<file path="config.mk">
export PLATFORM = asap7
export DESIGN_NAME = ascii_uart_tx
export DESIGN_NICKNAME = d
export VERILOG_FILES = /design/src/rtl/ascii_uart_tx.sv
export SDC_FILE = /design/constraint.sdc
export NUM_CORES = 1
export LEC_CHECK = 0
export ABC_AREA = 0
export BUFFER_PORTS_ARGS = -buffer_cell BUFx2_ASAP7_75t_R
export CORE_UTILIZATION = 61
export CORNER = BC
export CTS_CLUSTER_DIAMETER = 15
export DETAILED_ROUTE_END_ITERATION = 16
export PLACE_DENSITY = 0.86
export SLEW_MARGIN = 30
export SYNTH_ARGS = -nofsm -noshare
export SYNTH_HDL_FRONTEND = slang
export SYNTH_SLANG_ARGS = --single-unit
</file>
<file path="constraint.sdc">
# times in ps, capacitances in fF
create_clock -name clk -period 335 [get_ports clk]
set_input_delay 16.75 -clock clk [delete_from_list [all_inputs] [get_ports clk]]
set_output_delay 16.75 -clock clk [all_outputs]
set_load 5 [all_outputs]
</file>
<file path="src/rtl/ascii_uart_tx.sv">
// ascii_uart_tx: 8N1 UART transmitter fed by a small valid/ready FIFO.
// Bytes from the upstream character source queue in the FIFO. The FSM pops
// one byte per frame and shifts it out LSB first. A new frame starts
// back-to-back when a byte is waiting at the end of a stop bit.
module ascii_uart_tx #(
    parameter int unsigned CLKS_PER_BIT = 16,
    parameter int unsigned FIFO_DEPTH   = 4
) (
    input  logic                         clk,
    input  logic                         rst_n,
    input  logic [7:0]                   in_data,
    input  logic                         in_valid,
    output logic                         in_ready,
    output logic                         tx,
    output logic                         busy,
    output logic [$clog2(FIFO_DEPTH):0]  fifo_count
);

    localparam int unsigned PTR_W  = $clog2(FIFO_DEPTH);
    localparam int unsigned CNT_W  = PTR_W + 1;
    localparam int unsigned BAUD_W = 16;

    localparam logic [BAUD_W-1:0] BAUD_LAST = BAUD_W'(CLKS_PER_BIT - 1);
    localparam logic [CNT_W-1:0]  CNT_FULL  = CNT_W'(FIFO_DEPTH);

    typedef enum logic [1:0] {
        S_IDLE  = 2'd0,
        S_START = 2'd1,
        S_DATA  = 2'd2,
        S_STOP  = 2'd3
    } state_t;

    state_t              state_q, state_d;
    logic                tx_q, tx_d;
    logic [BAUD_W-1:0]   baud_q, baud_d;
    logic [2:0]          bit_q, bit_d;
    logic [7:0]          shift_q, shift_d;
    logic [PTR_W-1:0]    wr_ptr_q, wr_ptr_d;
    logic [PTR_W-1:0]    rd_ptr_q, rd_ptr_d;
    logic [CNT_W-1:0]    count_q, count_d;
    logic [7:0]          mem_q [FIFO_DEPTH];

    logic                push;
    logic                pop;
    logic                fifo_empty;
    logic                baud_done;

    // Ready depends on the registered count and on reset only, never on in_valid.
    assign in_ready   = rst_n & (count_q != CNT_FULL);
    assign push       = in_valid & in_ready;
    assign fifo_empty = (count_q == '0);
    assign baud_done  = (baud_q == BAUD_LAST);

    assign tx         = tx_q;
    assign busy       = (state_q != S_IDLE) | ~fifo_empty;
    assign fifo_count = count_q;

    // FIFO storage; contents need no reset because pointers and count define validity.
    always_ff @(posedge clk) begin
        if (push) begin
            mem_q[wr_ptr_q] <= in_data;
        end
    end

    // Next-state, serializer and FIFO bookkeeping.
    always_comb begin
        state_d  = state_q;
        tx_d     = tx_q;
        baud_d   = baud_q;
        bit_d    = bit_q;
        shift_d  = shift_q;
        pop      = 1'b0;

        case (state_q)
            S_IDLE: begin
                tx_d   = 1'b1;
                baud_d = '0;
                bit_d  = '0;
                if (!fifo_empty) begin
                    pop     = 1'b1;
                    shift_d = mem_q[rd_ptr_q];
                    state_d = S_START;
                    tx_d    = 1'b0;
                end
            end

            S_START: begin
                if (baud_done) begin
                    baud_d  = '0;
                    bit_d   = '0;
                    state_d = S_DATA;
                    tx_d    = shift_q[0];
                end else begin
                    baud_d = baud_q + BAUD_W'(1);
                end
            end

            S_DATA: begin
                if (baud_done) begin
                    baud_d = '0;
                    if (bit_q == 3'd7) begin
                        state_d = S_STOP;
                        tx_d    = 1'b1;
                    end else begin
                        bit_d   = bit_q + 3'd1;
                        shift_d = {1'b0, shift_q[7:1]};
                        tx_d    = shift_q[1];
                    end
                end else begin
                    baud_d = baud_q + BAUD_W'(1);
                end
            end

            S_STOP: begin
                if (baud_done) begin
                    baud_d = '0;
                    bit_d  = '0;
                    if (!fifo_empty) begin
                        // Next byte already waiting: start bit follows with no idle gap.
                        pop     = 1'b1;
                        shift_d = mem_q[rd_ptr_q];
                        state_d = S_START;
                        tx_d    = 1'b0;
                    end else begin
                        state_d = S_IDLE;
                        tx_d    = 1'b1;
                    end
                end else begin
                    baud_d = baud_q + BAUD_W'(1);
                end
            end

            default: begin
                state_d = S_IDLE;
                tx_d    = 1'b1;
                baud_d  = '0;
                bit_d   = '0;
            end
        endcase

        wr_ptr_d = push ? (wr_ptr_q + PTR_W'(1)) : wr_ptr_q;
        rd_ptr_d = pop  ? (rd_ptr_q + PTR_W'(1)) : rd_ptr_q;

        case ({push, pop})
            2'b10:   count_d = count_q + CNT_W'(1);
            2'b01:   count_d = count_q - CNT_W'(1);
            default: count_d = count_q;
        endcase
    end

    // State register with synchronous active-low reset; a reset drops any queued bytes.
    always_ff @(posedge clk) begin
        if (!rst_n) begin
            state_q  <= S_IDLE;
            tx_q     <= 1'b1;
            baud_q   <= '0;
            bit_q    <= '0;
            shift_q  <= '0;
            wr_ptr_q <= '0;
            rd_ptr_q <= '0;
            count_q  <= '0;
        end else begin
            state_q  <= state_d;
            tx_q     <= tx_d;
            baud_q   <= baud_d;
            bit_q    <= bit_d;
            shift_q  <= shift_d;
            wr_ptr_q <= wr_ptr_d;
            rd_ptr_q <= rd_ptr_d;
            count_q  <= count_d;
        end
    end

endmodule

</file>
==> results by group, run 1 <==
Detailed routing
  – Routed WL: ~710 um
  – Via density: 6.68
  – Number of remaining DRC errors: 0
  – Vias: 3179
  – Drt first pass iters: 3
  – Routed len/inst: 1.49 um
  – Initial drt markers: between 90 and 100
  – Antenna-violating nets left: 0

Final layout
  – Core Util, Final: 69.1%
  – Synth-to-Final Area Change: 8.64%
  – Fill cells: 393
  – Register Area: 20.7 um^2
  – # diodes: 0
  – Layout Nets: 419
  – Multi-input gate area: 25.1 um^2
  – Layout cell share with drive strength beyond 1: 26.5%

Yosys
  – Post-Synthesis Cells: a little under 400
  – Largest cells by area after synthesis: DFFHQNx1 42%, NAND2x1 9.1%, AO21x1 8.0%, NOR2x1 6.6%, AND3x1 5.2%
  – Adder-Cell Fraction of Synth Area: 0%
  – Largest family of logic cells by synthesized area: simple AND/OR/NAND/NOR gates
  – Cell area after synthesis: 48.9 um^2
  – Area share of the largest cell type after synthesis: 42.3%
  – Primary FF master, synth: DFFHQNx1
  – Compound-cell area share of the yosys netlist: 18.1%
  – Dominant cell type by area after synthesis: DFFHQNx1
  – Yosys cell types: 30
  – Syn_nets: 397
  – FF+latch count, synth: 71
  – XOR/XNOR Fraction of Synth Area: 1.97%
  – Number of synthesis warnings: 1
  – Mean Syn Cell Area: 0.127 um^2
  – Share of the yosys chip area belonging to registers: 42.3%
  – Simple-gate share of the synthesized area: between 30% and 40%
  – Asr flop ratio synth: 0%

Critical path
  – Crit path launch type: register
  – Cells along the critical path: OR5x1, OR4x2, OR4x2, OR3x1, XOR2x2, AND2x4
  – CP endpoint kind: register
  – Critical path's most frequent cell: OR4x2
  – CP top delay family: simple AND/OR/NAND/NOR gates
  – Critical path class: register to register
  – CP arrival: 289 ps
  – Worst-path fanout max: 6
  – CP max stage cell: DFFHQNx1
  – Max incr delay on CP: 54 ps
  – CP Data Required Time: 374 ps
  – Crit path buffers/inverters: 0

Worst hold path
  – Hold crit path type: input port to register

Timing
  – F_max: 3990 MHz
  – Slew Limit Fails: 0
  – Worst rel slew slack: 65.1%
  – Final hold viol count: 0
  – Tmin final: 250 ps
  – Final setup violating endpoints: 0
  – Clock skew: 5.18 ps
  – RSZ-0062 raised after global routing: no
  – Setup TNS: 0 ps
  – Worst slew pin tran: 112 ps
  – Final period util: 74.8%

Die
  – Full die area: 120 um^2
  – I/O pin count: 17
  – Initial Util: 63.6%
  – Die width: 11.0 um
  – Core ar.: 77.0 um^2
  – Die H: 11.0 um
  – Row Count: 32

Power and ir drop
  – P per Cell Area: 21500 mW/mm^2
  – Peak VDD IR: between 6000 and 7000 uV
  – Lkg Pwr: about 0.033 uW

GRT
  – Total gr overflow: 0
  – Vias in the first global route: roughly 3000
  – Largest net degree at the start of global routing: 33
  – GR Util All Layers: 7.59%
  – Global-route wire length before repair: around 1200 um

Job
  – Max-cap viol count: 0

Placed design
  – Routability cong.: 0.528
  – DP HPWL: 476 um
  – PortBufs: 16

Status
  – Outcome: completed

CTS
  – Cts bufs inserted: 9
  – CTS tree: done
  – H-tree levels: 3
  – Reg clk slew, reported paths: 30 ps
  – Max clock buf depth: 2
  – CTS sink count: roughly 70
  – Skew-Pair Late Insertion Delay: around 48 ps
  – Root Driver: BUFx2
[cell families (layout without fill, tap and decap cells)]
logic type,count (synthesis),in the layout
simple gates,167,167
compound gates,87,87
flops,71,71
buf+inv,55,81
xor+xnor,6,6
[report_power, final]
group          total (uW)  leakage [uW]  switching [uW]  internal (uW)
clock                 215       0.00122             127           87.5
sequential            494        0.0110            63.1            431
combinational         432        0.0210             205            227
total                1140        0.0332             396            746
[registers in the layout, summed over array words and instances (netlist names), named ones only]
register    flops
mem_q          32
state_q         2
bit_q           3
tx              1
shift_q         8
wr_ptr_q        2
baud_q         16
rd_ptr_q        2
fifo_count      3
[cells in the final DEF (no fill, tap or decap), types with 10 or more instances in the layout]
master     n
DFFHQNx1  71
NAND2x1   51
AO21x1    45
BUFx2     42
NOR2x1    37
INVx1     32
AND3x1    29
OA211x2   20
OR3x1     14
AND2x2    10
[worst register-to-register path, stage by stage, from the launching register on]
cell,delay (ps)
DFFHQNx1,54
OR5x1,44
OR4x2,40
OR4x2,39
OR3x1,26
XOR2x2,26
AND2x4,13
[cell usage after synthesis, types with 7 or more instances]
cell / n
BUFx2: 21
OA211x2: 20
AND3x1: 29
AND2x2: 10
OR3x1: 14
DFFHQNx1: 71
NAND2x1: 51
INVx1: 32
OAI21x1: 7
AO21x1: 45
NOR2x1: 37
OA21x2: 9
[through the flow]
step	hold WS, ps	cells	total power (uW)	worst slack [ps]	cell area, um^2
6_report	2.22	476	1140	84.5	53.2
5_1_grt	0.937	476	1180	78.2	53.2
4_1_cts	0.784	476	1140	85.6	53.2
3_5_place_dp	35.7	444	935	84.6	50.4
3_3_place_gp	35.2	444	929	87.1	50.4
2_1_floorplan	20.3	386	901	91.7	48.9
[worst paths after layout]
check | from | end | slack, ps | cells past startpoint
max | baud_q[0] | baud_q[15] | 85 | 6
min | rst_n | wr_ptr_q[0] | 2 | 2
max reg2reg | baud_q[0] | baud_q[15] | 85 | 6
min reg2reg | tx | tx | 37 | 1
[routing by layer]
metal | vias up | wire length [um] | GRT usage, %
M2 | 1696 | 285 | 16.7
M6 | 0 | 0 | 0
M4 | 24 | 48 | 2.53
M5 | 0 | 18 | 2.66
M7 | - | 0 | 0
M1 | 1334 | - | -
M3 | 125 | 358 | 15.1
[timing repair]
action	CTS	global route
endpoints found under the hold margin	33	0
setup buffers	0	0
hold buffers	17	0
resized for setup	0	0
[final cells by class]
class	instances	share of cell area [%]
Multi-Input combinational cell	260	47.3
Sequential cell	71	38.9
Timing Repair Buffer	34	4.69
Tap cell	64	3.51
Inverter	32	2.63
Clock buffer	10	2.06
Clock inverter	5	0.905
Note: power is estimated with default switching activity, not from simulation.
==> run 2: changes to the inputs <==
ABC_AREA = 1   (was 0)
clock period = 240 ps   (was 335 ps; I/O delays follow)
==> run 2 against run 1 <==
  * Cell area increased by 5.5%
  * Critical path depth up 3
  * Register-to-register slack got worse by 62 ps
  * Via count increased by 1.3%
  * Clock power up 89%
  * Synthesized cell count increased by 0.52%
==> results by group, run 2 <==
Yosys
  – Post-Synthesis Cells: 388
  – Mean Syn Cell Area: 0.130 um^2
  – Asr flop ratio synth: 0%
  – Cell area after synthesis: 50.3 um^2
  – Largest cells by area after synthesis: DFFHQNx1 41%, AO21x1 13%, NOR2x1 9.7%, NAND2x1 5.6%, OAI21x1 4.6%
  – Share of the yosys chip area belonging to registers: 41.1%
  – Yosys cell types: 30
  – Dominant cell type by area after synthesis: DFFHQNx1
  – Area share of the largest cell type after synthesis: 41.1%
  – Syn_nets: 399
  – Primary FF master, synth: DFFHQNx1
  – Number of synthesis warnings: 1
  – FF+latch count, synth: 71
  – List of most frequent post-synthesis cells: 75 x AO21x1, 71 x DFFHQNx1, 56 x NOR2x1
  – Most common cell in the netlist: AO21x1

Final layout
  – Commonest non-fill, non-tap cell in the layout: AO21x1
  – Layout cell share with drive strength beyond 1: 23.7%
  – Fill cells: 397
  – Max FFs per register: 32
  – Design Area, Final: about 56 um^2
  – Fin cells: 501
  – Layout Nets: 441
  – Largest register by flop count: mem_q
  – Synth-to-Final Area Change: 11.4%
  – # diodes: 0
  – Commonest cells after routing, fill and taps aside: 75 x AO21x1, 71 x DFFHQNx1, 56 x NOR2x1, 46 x BUFx2, 32 x NAND2x1
  – Largest regs: mem_q (32), baud_q (16), shift_q (8)

Timing
  – Clock skew: 4.14 ps
  – Worst setup margin: approximately 23 ps
  – Slew Limit Fails: 0
  – F_max: 4610 MHz
  – Final hold viol count: 0
  – Worst slew pin tran: 84.8 ps
  – Final setup violating endpoints: 0
  – Final period util: between 90% and 100%
  – Worst rel slew slack: 73.5%
  – Tmin final: 217 ps
  – RSZ-0062 raised after global routing: no
  – Setup TNS: 0 ps

Detailed routing
  – Antenna-violating nets left: 0
  – Via density: 6.43
  – Number of remaining DRC errors: 0
  – Drt first pass iters: 2
  – Vias: 3219
  – Routed WL: 788 um
  – Routed len/inst: 1.57 um
  – Initial drt markers: 46

Die
  – Die H: 11.1 um
  – Core ar.: approximately 80 um^2
  – Row Count: 33
  – I/O pin count: 17
  – Initial Util: 62.6%
  – Full die area: 123 um^2
  – Die width: 11.1 um

CTS
  – CTS sink count: roughly 70
  – Skew-Pair Late Insertion Delay: ~48 ps
  – Root Driver: BUFx2
  – CTS tree: done
  – H-tree levels: 3
  – Reg clk slew, reported paths: 30 ps
  – Max clock buf depth: 2
  – Cts bufs inserted: 9

Power and ir drop
  – Peak VDD IR: 8430 uV
  – Lkg Pwr: 0.0332 uW
  – Power Total: 1960 uW
  – P per Cell Area: roughly 35000 mW/mm^2

Placed design
  – Placed insts: between 400 and 500
  – DP HPWL: 556 um
  – Placed instance area: 52.3 um^2
  – Routability cong.: 0.585
  – Setup WS pre-CTS: 22.8 ps
  – PortBufs: 16

GRT
  – Largest net degree at the start of global routing: 18
  – GR Util All Layers: 8.42%
  – Global-route wire length before repair: 1360 um
  – Vias in the first global route: about 3200
  – Total gr overflow: 0

Critical path
  – Crit path launch type: register
  – R2r setup slk: between 20 and 25 ps
  – CP arrival: 256 ps
  – R2r worst-path depth: 9
  – Critical path class: register to register
  – CP endpoint kind: register
  – Worst-path fanout max: 9
  – CP Data Required Time: 279 ps

Worst hold path
  – Hold crit path type: input port to register
  – Cells on Worst Hold Path: 4

Job
  – Max-cap viol count: 0

Status
  – Outcome: completed
[run 2: cell count changes in the layout (fill, tap and decap cells not counted), sizes merged, moves of 5 or more]
cell / delta
BUF: +16
AOI21: +15
AND3: -10
OR2: -6
AO21: +30
OR4: -5
OR3: -16
NAND2: -14
OAI21: +13
OA211: -20
NOR2: +20
OA21: +5
[run 2: layer usage]
metal	wire, um	vias to the layer above	GRT usage, %
M4	42	22	2.53
M2	315	1731	18.0
M5	15	0	2.08
M7	0	-	0
M6	0	0	0
M1	-	1363	-
M3	414	103	18.1
[run 2: path summary, 6_finish.rpt]
path	start	to
setup / recovery	state_q[0]	shift_q[2]
hold / removal	in_data[5]	mem_q[0][5]
setup reg to reg	state_q[0]	shift_q[2]
hold reg to reg	tx	tx
[run 2: layout make-up]
type / count / area, um^2 / area share [%]
repair buffers: 47 / 3.57 / 6.37
flip-flops and latches: 71 / 20.7 / 36.9
inverters: 35 / 1.63 / 2.91
well taps: 66 / 1.92 / 3.43
multi-input cells: 266 / 26.0 / 46.3
clock inverters: 3 / 0.292 / 0.520
clock buffers: 13 / 2.00 / 3.56
[run 2: timing repair]
item / CTS / global route
gates resized for setup: 0 / 0
setup buffers: 0 / 0
hold buffers: 18 / 3
setup endpoints to repair: 0 / 0
endpoints found under the hold margin: 44 / 4
[run 2: worst max-delay path: stages, from the launching register on]
cell	delay [ps]
DFFHQNx1	55
INVx3	15
NOR2x2	17
INVx1	11
AO21x1	24
NAND2x1	16
NAND2x2	16
BUFx3	25
AOI21x1	10
OA21x2	17
[run 2: per-stage QoR]
stage,utilization [%],hold WS [ps]
after floorplan,-,11.1
after global placement,65.0,31.1
after detailed placement,65.0,31.3
after CTS,69.5,0.990
after global routing,69.8,0.433
final,69.8,2.87
[run 2: power by group]
part	switching (uW)	total, uW	internal [uW]
sequential	103	778	674
combinational	400	771	371
clock	179	406	227
total	682	1960	1270
[run 2: cell families (layout without fill, tap and decap cells)]
| group | count (synthesis) | count (layout) | synth area share (%) |
|---|---|---|---|
| buffers and inverters | 51 | 98 | 7.30 |
| and+or+nand+nor | 133 | 133 | 24.8 |
| DFF | 71 | 71 | 41.1 |
| xor gates and xnor gates | 3 | 3 | 0.956 |
| AOI/OAI and AO/OA | 130 | 130 | 25.8 |
